`src/rtl/demux1to5_reg_if.sv`:
```
// Bus bundle for the registered 1-to-5 write-side demultiplexer.
// The master drives the write/ack side and the slave (the demux) returns the holding registers and flags.
interface demux1to5_reg_if #(
  parameter int WIDTH = 32,
  parameter int CNT_W = 8
);
  logic [2:0]       selector;
  logic             wr_en;
  logic [WIDTH-1:0] Data_in;
  logic [4:0]       rd_ack;
  logic [WIDTH-1:0] Data_0;
  logic [WIDTH-1:0] Data_1;
  logic [WIDTH-1:0] Data_2;
  logic [WIDTH-1:0] Data_3;
  logic [WIDTH-1:0] Data_4;
  logic [4:0]       valid;
  logic             overrun;
  logic             sel_err;
  logic             err_sticky;
  logic [CNT_W-1:0] wr_count;

  modport master (
    output selector, wr_en, Data_in, rd_ack,
    input  Data_0, Data_1, Data_2, Data_3, Data_4,
    input  valid, overrun, sel_err, err_sticky, wr_count
  );

  modport slave (
    input  selector, wr_en, Data_in, rd_ack,
    output Data_0, Data_1, Data_2, Data_3, Data_4,
    output valid, overrun, sel_err, err_sticky, wr_count
  );
endinterface

```
`src/rtl/demux1to5_reg.sv`:
```
// Registered 1-to-5 demultiplexer: steers the result bus into one of five holding registers
// with per-slot valid flags, overrun/illegal-selector pulses, a sticky error and a write counter.
module demux1to5_reg #(
  parameter int WIDTH = 32,
  parameter int CNT_W = 8
) (
  input  logic              clk,
  input  logic              reset,
  demux1to5_reg_if.slave    bus
);

  logic [WIDTH-1:0] r_data [5];
  logic [4:0]       r_valid;
  logic             r_overrun;
  logic             r_selErr;
  logic             r_errSticky;
  logic [CNT_W-1:0] r_wrCount;

  logic             w_accept;
  logic             w_selErr;
  logic             w_overrun;
  logic [4:0]       w_selHot;

  always_comb begin
    w_accept = bus.wr_en && (bus.selector <= 3'd4);
    w_selErr = bus.wr_en && (bus.selector > 3'd4);
    w_selHot = 5'b00000;
    for (int i = 0; i < 5; i++) begin
      w_selHot[i] = w_accept && (bus.selector == 3'(i));
    end
    // An ack on the written slot in the same cycle means the old data was consumed.
    w_overrun = |(w_selHot & r_valid & ~bus.rd_ack);
  end

  always_ff @(posedge clk) begin
    if (reset) begin
      for (int i = 0; i < 5; i++) begin
        r_data[i] <= '0;
      end
      r_valid     <= 5'b00000;
      r_overrun   <= 1'b0;
      r_selErr    <= 1'b0;
      r_errSticky <= 1'b0;
      r_wrCount   <= '0;
    end else begin
      for (int i = 0; i < 5; i++) begin
        if (w_selHot[i]) begin
          r_data[i] <= bus.Data_in;
        end
      end
      // Write sets after ack clears, so a same-slot write and ack leaves the slot valid.
      r_valid     <= (r_valid & ~bus.rd_ack) | w_selHot;
      r_overrun   <= w_overrun;
      r_selErr    <= w_selErr;
      r_errSticky <= r_errSticky | w_overrun | w_selErr;
      if (w_accept) begin
        r_wrCount <= r_wrCount + 1'b1;
      end
    end
  end

  assign bus.Data_0     = r_data[0];
  assign bus.Data_1     = r_data[1];
  assign bus.Data_2     = r_data[2];
  assign bus.Data_3     = r_data[3];
  assign bus.Data_4     = r_data[4];
  assign bus.valid      = r_valid;
  assign bus.overrun    = r_overrun;
  assign bus.sel_err    = r_selErr;
  assign bus.err_sticky = r_errSticky;
  assign bus.wr_count   = r_wrCount;

endmodule

```
`src/flat_wrapper.sv`:
```
// flat-port wrapper written by rule: the top's interface ports become plain ports
module demux1to5_reg_flat 
#(
  parameter int WIDTH = 32,
  parameter int CNT_W = 8
)
  (clk, reset, bus_selector, bus_wr_en, bus_Data_in, bus_rd_ack, bus_Data_0, bus_Data_1, bus_Data_2, bus_Data_3, bus_Data_4, bus_valid, bus_overrun, bus_sel_err, bus_err_sticky, bus_wr_count);
  demux1to5_reg_if #(.WIDTH(WIDTH), .CNT_W(CNT_W)) bus_i ();
  input  logic clk;
  input  logic reset;
  input wire logic [$bits(bus_i.selector)-1:0] bus_selector;
  input wire logic [$bits(bus_i.wr_en)-1:0] bus_wr_en;
  input wire logic [$bits(bus_i.Data_in)-1:0] bus_Data_in;
  input wire logic [$bits(bus_i.rd_ack)-1:0] bus_rd_ack;
  output wire logic [$bits(bus_i.Data_0)-1:0] bus_Data_0;
  output wire logic [$bits(bus_i.Data_1)-1:0] bus_Data_1;
  output wire logic [$bits(bus_i.Data_2)-1:0] bus_Data_2;
  output wire logic [$bits(bus_i.Data_3)-1:0] bus_Data_3;
  output wire logic [$bits(bus_i.Data_4)-1:0] bus_Data_4;
  output wire logic [$bits(bus_i.valid)-1:0] bus_valid;
  output wire logic [$bits(bus_i.overrun)-1:0] bus_overrun;
  output wire logic [$bits(bus_i.sel_err)-1:0] bus_sel_err;
  output wire logic [$bits(bus_i.err_sticky)-1:0] bus_err_sticky;
  output wire logic [$bits(bus_i.wr_count)-1:0] bus_wr_count;
  assign bus_i.selector = bus_selector;
  assign bus_i.wr_en = bus_wr_en;
  assign bus_i.Data_in = bus_Data_in;
  assign bus_i.rd_ack = bus_rd_ack;
  assign bus_Data_0 = bus_i.Data_0;
  assign bus_Data_1 = bus_i.Data_1;
  assign bus_Data_2 = bus_i.Data_2;
  assign bus_Data_3 = bus_i.Data_3;
  assign bus_Data_4 = bus_i.Data_4;
  assign bus_valid = bus_i.valid;
  assign bus_overrun = bus_i.overrun;
  assign bus_sel_err = bus_i.sel_err;
  assign bus_err_sticky = bus_i.err_sticky;
  assign bus_wr_count = bus_i.wr_count;
  demux1to5_reg #(.WIDTH(WIDTH), .CNT_W(CNT_W)) u_core (.clk(clk), .reset(reset), .bus(bus_i));
endmodule
```
`config.mk`:
```
export PLATFORM = asap7
export DESIGN_NAME = demux1to5_reg_flat
export DESIGN_NICKNAME = d
export VERILOG_FILES = /design/src/rtl/demux1to5_reg_if.sv /design/src/rtl/demux1to5_reg.sv /design/src/flat_wrapper.sv
export SDC_FILE = /design/constraint.sdc
export NUM_CORES = 1
export LEC_CHECK = 0
export BUFFER_PORTS_ARGS = -buffer_cell BUFx4_ASAP7_75t_R
export CAP_MARGIN = 20
export CORE_MARGIN = 1
export CORE_UTILIZATION = 49
export CORNER = BC
export CTS_CLUSTER_DIAMETER = 40
export DETAILED_ROUTE_END_ITERATION = 12
export PLACE_DENSITY_LB_ADDON = 0.08
export SKIP_CTS_REPAIR_TIMING = 1
export SLEW_MARGIN = 5
export SYNTH_ARGS = -nofsm -noshare
export SYNTH_HDL_FRONTEND = slang
export SYNTH_SLANG_ARGS = --single-unit
```
`constraint.sdc`:
```
# times in ps, capacitances in fF
create_clock -name clk -period 190 [get_ports clk]
set_input_delay 57 -clock clk [delete_from_list [all_inputs] [get_ports clk]]
set_output_delay 57 -clock clk [all_outputs]
set_load 1 [all_outputs]
```
# Word-level counts from Yosys, hierarchy flattened
# Memories as Yosys holds them, arrays and structs flattened.
# Cells that the tools add are included.
# W data, S select, Z words.
# word_totals
ff_bits	16
ram_bits	160
input_bits	43
out_inout_bits	176
n_memories	1
# classes
addsub	1
n_lt_le_gt_ge	2
n_eq_ne	4
n_mux	22
n_bitwise	12
reduce_logical	9
# mem_list
name	depth	word_bits	rd	rd_clocked_by_memory_dff	wr	line	rtl
u_core.r_data	5	32	5	0	5	demux1to5_reg.sv:12	logic [WIDTH-1:0] r_data [5];
# ops
cell	n
$mux W32	5
$mux W1	17
$and A5 B5 Y5	3
$add A8 B1 Y8 const B	1
$logic_and A1 B1 Y1	7
$or A1 B1 Y1	7
$eq A3 B2 Y1 const B	2
$not A5 Y5	1
$or A5 B5 Y5	1
$reduce_or A5 Y1	1
$eq A3 B1 Y1 const B	1
$eq A3 B3 Y1 const B	1
$gt A3 B3 Y1 const B	1
$le A3 B3 Y1 const B	1
$logic_not A3 Y1	1

# Logic depth before layout (Yosys ltp)
# Gate-level depths: netlist of run 1.
# depth
word_depth	8
depth_mapped	7

# Worst setup path after synthesis of run 1
# No wires, ideal clock.
# synth_path
path_type	input -> register
startpoint	input port bus_selector[0]
endpoint	register u_core.r_wrCount[7], in the netlist u_core.bus.wr_count[7]
setup_ps	15.4
t_arrival_ps	169.8
setup_slack_ps	4.8
path_stages	6
n_path_buf	2
cell_sequence	BUFx6f OA21x2 OR4x1 BUFx6f OR4x1 NAND2x1
# synth_between
elab_chain_cells	2
# synth_rtl
item	line	rtl
start, declared	flat_wrapper.sv:11	input wire logic [$bits(bus_i.selector)-1:0] bus_selector;
$le A3 B3 Y1	demux1to5_reg.sv:25	w_accept = bus.wr_en && (bus.selector <= 3'd4);
$logic_and A1 B1 Y1	demux1to5_reg.sv:25	
end signal, assigned	demux1to5_reg.sv:57	r_wrCount <= r_wrCount + 1'b1;
end, declared	demux1to5_reg.sv:17	logic [CNT_W-1:0] r_wrCount;
# Every way passes these cells.
# A chain may end at the register's enable or synchronous reset.

# Final worst setup path of run 1
# layout_path
startpoint	register u_core.r_wrCount[2], in the netlist u_core.bus.wr_count[2]
endpoint	output port bus_wr_count[2]
# layout_rtl
item	line	rtl
end, declared	flat_wrapper.sv:24	output wire logic [$bits(bus_i.wr_count)-1:0] bus_wr_count;
# No word-level cell between the ends.

==> results.yml, run 1 <==
critical_path:
  worstSetupPathType: "reg -> out"
  arrival_ps: 137
  crit_path_end_kind: "output port"
  startpoint: "u_core.bus.wr_count[2]"
  worstPathRequired_ps: 133
  worstPathMaxFanout: 4
  r2r-start: "u_core.bus.wr_count[3]"
  start_kind: "flip-flop"
detailed_routing:
  vias_per_cell: 6.44
  wl_per_cell_um: 1.99
  final_antenna_net_count: 0
  wl_mm: 2.48
  drt-initial-drc-count: 193
  vias: 8014
  dr.pass1.iters: 4
  wl_m4_um: 266
  drt-m2-wl_um: 986
  wl_m3_mm: 1.14
  drc_errors: 0
logic_synthesis:
  yosysWarnings: 1
  syn_nets: 901
  synth.avg_cell_area_sq_um: 0.126
  synth_area_sq_um: 108
  ys_seq_elements: 176
  synth.yosys.seq_area_share: 0.475
  postSynthCellCount: 858
  synth_cell_types: 24
place:
  dp.cells: 1168
  routabilityCongestion: 0.559
  dpl.hpwl_mm: 1.79
  dp_slack_ps: -12.2
  io_buffers: 218
final_layout:
  area_growth_pct: 34.6
  antennaDiodeCount: 0
  final_nets: 1167
  utilization: 0.675
  drive_gt1_frac: 0.375
  stdcell_count: 1245
timing:
  finalWorstSetupSlack_ps: -3.80
  rsz0062_at_grt: "true"
  relSlewSlack: 0.430
  worstMarginPinSlew_ps: 182
  timing.final.crit_share: 1.02
  fin_skew_ps: 2.70
  finalCriticalPeriod_ps: 194
  max_freq_mhz: 5160
  drv_slew: 0
  hold_viol_final: 0
  setup_viol: 2
power_and_ir_drop:
  power.density_nw_per_um2: 21200
  p_leak_nw: 105
  peakVddDrop_uv: 7840
  finalPower_mw: 3.08
global_route:
  use_m4: 0.0414
  gr-total-overflow: 0
  grt_pass1_vias: 7320
  grt.busiest_layer: "M2"
  grt_max_degree: 131
  grtUsagem3: 0.197
  grt_pass1_wl_mm: 3.75
  m2_usage: 0.243
  grtUsageTotal: 0.104
clocking:
  clk_latency_ps: 62
  clkSlewWorstSetupHoldPaths_ps: 14
  tritoncts: "built"
  clockBufferDepth: 2
  cts-root-buf: "BUFx4"
  cts_buffers: 17
  htreeDepth: 4
  cts.sinks: 176
outcome:
  status: "complete, but fails checks"
  violations: "negative setup slack"
flow_run:
  maxCapViolCount: 0
worst_hold_path:
  holdCritPathClass: "in -> reg"
  holdCritStartpoint: "bus_rd_ack[3]"
floorplan:
  dieHeight_um: 16.9
  io_pins: 219
  core_area_sq_um: 216
  placementRows: 54
  start_util: 0.501
  die-area_sq_um: 284
  dieWidth_um: 16.9
layer usage:
metal  up-vias  part of all wire
M7           -                 0
M6           0                 0
M5           0             0.033
M4         131              0.11
M3         521              0.46
M2        4149              0.40
M1        3213                 -
state kept, by name, indices dropped and copies added, names as in the netlist:
register and flops:
u_core.bus.valid 5, u_core.bus.sel_err 1, u_core.bus.overrun 1, u_core.r_data 160
u_core.bus.wr_count 8, u_core.bus.err_sticky 1
cells in the final DEF, fill, tap and decap left out, types with 3 or more instances in the layout:
cell,instances
INVx5,3
NOR2x1,39
NAND2x1,35
DFFHQNx1,176
BUFx10,16
OR4x1,5
AND4x1,3
INVx1,180
BUFx3,75
OR3x1,130
INVx3,3
BUFx24,5
OAI21x1,134
AND3x1,5
BUFx4,106
OA21x2,39
BUFx4f,114
AND2x2,35
BUFx6f,17
synth_stat cells, drive strengths merged:
cell type / number / area, sq um
AO22: 1 / 0.131
INV: 181 / 7.92
NAND2: 35 / 3.06
AND2: 35 / 3.06
BUF: 63 / 5.39
AO222: 1 / 0.175
NOR2: 39 / 3.41
OR2: 2 / 0.175
AND4: 3 / 0.306
AND3: 6 / 0.525
OA211: 2 / 0.233
OR4: 5 / 0.510
OAI21: 134 / 15.6
OR3: 130 / 11.4
XNOR2: 3 / 0.496
OA21: 39 / 3.98
OA31: 1 / 0.219
OR5: 1 / 0.117
AO21: 1 / 0.0875
DFFHQN: 176 / 51.3
cell families after synthesis:
family                 count (synthesis)  synth area share
AND/OR/NAND/NOR                      256             0.208
buffers and inverters                244             0.123
AO/OA/AOI/OAI                        179             0.189
flip-flops                           176             0.475
XOR/XNOR                               3           0.00458
per-stage QoR:
stage | hold slack, ps | setup TNS, ps | area, sq um
CTS | 18.2 | -65.3 | 140
finish | 20.1 | -4.55 | 146
floorplan | 41.8 | 0 | 108
global placement | 42.4 | -762 | 134
global route | 17.6 | -46.3 | 146
detailed placement | 42.6 | -910 | 134
critical path, cell delays in order (launching register included):
cell      delay [ps]
DFFHQNx1          47
INVx2             13
BUFx6f            13
final cells by class:
type                            instances  area [sq um]
Tap cell                              108          3.15
Timing Repair Buffer                  310          33.3
Multi-Input combinational cell        438          43.5
Inverter                              181          7.93
Clock buffer                           25          5.50
Sequential cell                       176          51.3
Clock inverter                          7         0.846
Fill cell                            1165          70.2
report_power, final:
part / switching (mW) / internal (mW) / leakage [nW]
registers: 0.0107 / 1.42 / 29.0
logic: 0.130 / 0.118 / 70.7
clock network: 0.558 / 0.838 / 5.78
total: 0.699 / 2.38 / 105
final timing paths:
check / cells past startpoint / to / slack [ps]
worst max-delay path: 2 / bus_wr_count[2] / -4
worst min-delay path: 3 / u_core.bus.valid[3] / 20
worst max register to register: 5 / u_core.bus.wr_count[4] / 30
worst min register to register: 2 / u_core.r_data[0][15] / 43
Note: power is estimated with default switching activity, not from simulation.
==> inputs of run 2 (changes only) <==
SETUP_SLACK_MARGIN = 2.0   (was default)
==> run 2 against run 1 <==
  * The flow still finishes with violations (negative setup slack)
  * Power about the same
  * Cell count increased by 0.40%
  * Combinational power about the same
  * Critical path depth unchanged
  * Critical endpoint unchanged
  * Register-to-register slack about the same
  * Clock-buffer cell count unchanged
  * Critical path type unchanged
==> results.yml, run 2 (synthesis results as in run 1) <==
outcome:
  status: "complete, but fails checks"
  violations: "negative setup slack"
clocking:
  clk_latency_ps: 62
  cts_buffers: 17
  clockBufferDepth: 2
  cts-root-buf: "BUFx4"
  htreeDepth: 4
  clkSlewWorstSetupHoldPaths_ps: 14
  tritoncts: "built"
  cts.sinks: 176
worst_hold_path:
  holdCritPathClass: "in -> reg"
timing:
  hold_viol_final: 0
  relSlewSlack: 0.517
  finalWorstSetupSlack_ps: -3.69
  timing.final.crit_share: 1.02
  finalCriticalPeriod_ps: 194
  setup_viol: 2
  fin_skew_ps: 2.79
  max_freq_mhz: 5160
  rsz0062_at_grt: "true"
  setup_tns_ps: -4.33
  drv_slew: 0
  worstMarginPinSlew_ps: 155
floorplan:
  placementRows: 54
  dieHeight_um: 16.9
  io_pins: 219
  core_area_sq_um: 216
  dieWidth_um: 16.9
  die-area_sq_um: 284
  start_util: 0.501
place:
  dp.cells: 1168
  dpl.hpwl_mm: 1.79
  io_buffers: 218
  routabilityCongestion: 0.559
final_layout:
  layout_common_cells: "INVx1, DFFHQNx1, BUFx4f"
  regMostFlops: "u_core.r_data"
  area_growth_pct: 35.7
  drive_gt1_frac: 0.377
  antennaDiodeCount: 0
  final_nets: 1172
  largest_reg_flops: 160
  final_common_cell: "INVx1"
  utilization: 0.680
  stdcell_count: 1250
  fill_cells: 1140
detailed_routing:
  final_antenna_net_count: 0
  dr.pass1.iters: 4
  wl_mm: 2.49
  drc_errors: 0
  drt-initial-drc-count: 226
  wl_per_cell_um: 1.99
  vias: 8012
  vias_per_cell: 6.41
critical_path:
  worstPathRequired_ps: 133
  start_kind: "flip-flop"
  crit_path_end_kind: "output port"
  arrival_ps: 137
  worstSetupPathType: "reg -> out"
  worstPathMaxFanout: 4
global_route:
  grtUsageTotal: 0.104
  grt_max_degree: 131
  gr-total-overflow: 0
  grt_pass1_wl_mm: 3.75
  grt_pass1_vias: 7320
power_and_ir_drop:
  power.density_nw_per_um2: 21000
  finalPower_mw: 3.08
  peakVddDrop_uv: 7930
  p_leak_nw: 108
flow_run:
  maxCapViolCount: 0
==> run 2: cell types whose count changed in the layout (fill, tap and decap cells not counted) <==
cell / before / now
BUFx4: 106 / 49
BUFx4f: 114 / 171
BUFx3: 75 / 80
==> run 2: cell type report <==
type | count | area, sq um | share of cell area
Tap cell | 108 | 3.15 | 0.0215
Timing Repair Buffer | 315 | 34.5 | 0.235
Clock buffer | 25 | 5.50 | 0.0374
Inverter | 181 | 7.93 | 0.0540
Clock inverter | 7 | 0.846 | 0.00576
Multi-Input combinational cell | 438 | 43.5 | 0.296
Sequential cell | 176 | 51.3 | 0.350
==> run 2: per-stage QoR <==
stage          hold slack (ps)  instance area, sq um  setup WS [ps]
3_5_place_dp              42.6                   134          -12.2
5_1_grt                   17.6                   147          -10.1
6_report                  20.1                   147          -3.69
3_3_place_gp              42.4                   134          -10.7
2_1_floorplan             41.8                   108           4.78
4_1_cts                   18.2                   140          -16.5
==> run 2: worst paths after layout <==
path / from / slack (ps) / endpoint / cells after the start
worst max-delay path: u_core.bus.wr_count[2] / -4 / bus_wr_count[2] / 2
worst min register to register: u_core.r_data[0][15] / 43 / u_core.r_data[0][15] / 2
worst min-delay path: bus_rd_ack[3] / 20 / u_core.bus.valid[3] / 3
worst max register to register: u_core.bus.wr_count[3] / 30 / u_core.bus.wr_count[4] / 5
==> run 2: per-layer routing <==
layer,routed length (um),vias to the layer above,GRT usage
M1,-,3223,-
M2,966,4109,0.243
M3,1160,549,0.197
M4,286,131,0.0414
M5,74,0,0.0283
M6,0,0,0
M7,0,-,0
==> run 2: where the power goes <==
group          switching [mW]  internal [mW]
clock                   0.559          0.838
combinational           0.131          0.118
sequential             0.0107           1.42
==> run 2: worst max-delay path: stages (launching register included) <==
cell and delay [ps]:
DFFHQNx1 47, INVx2 13, BUFx6f 13
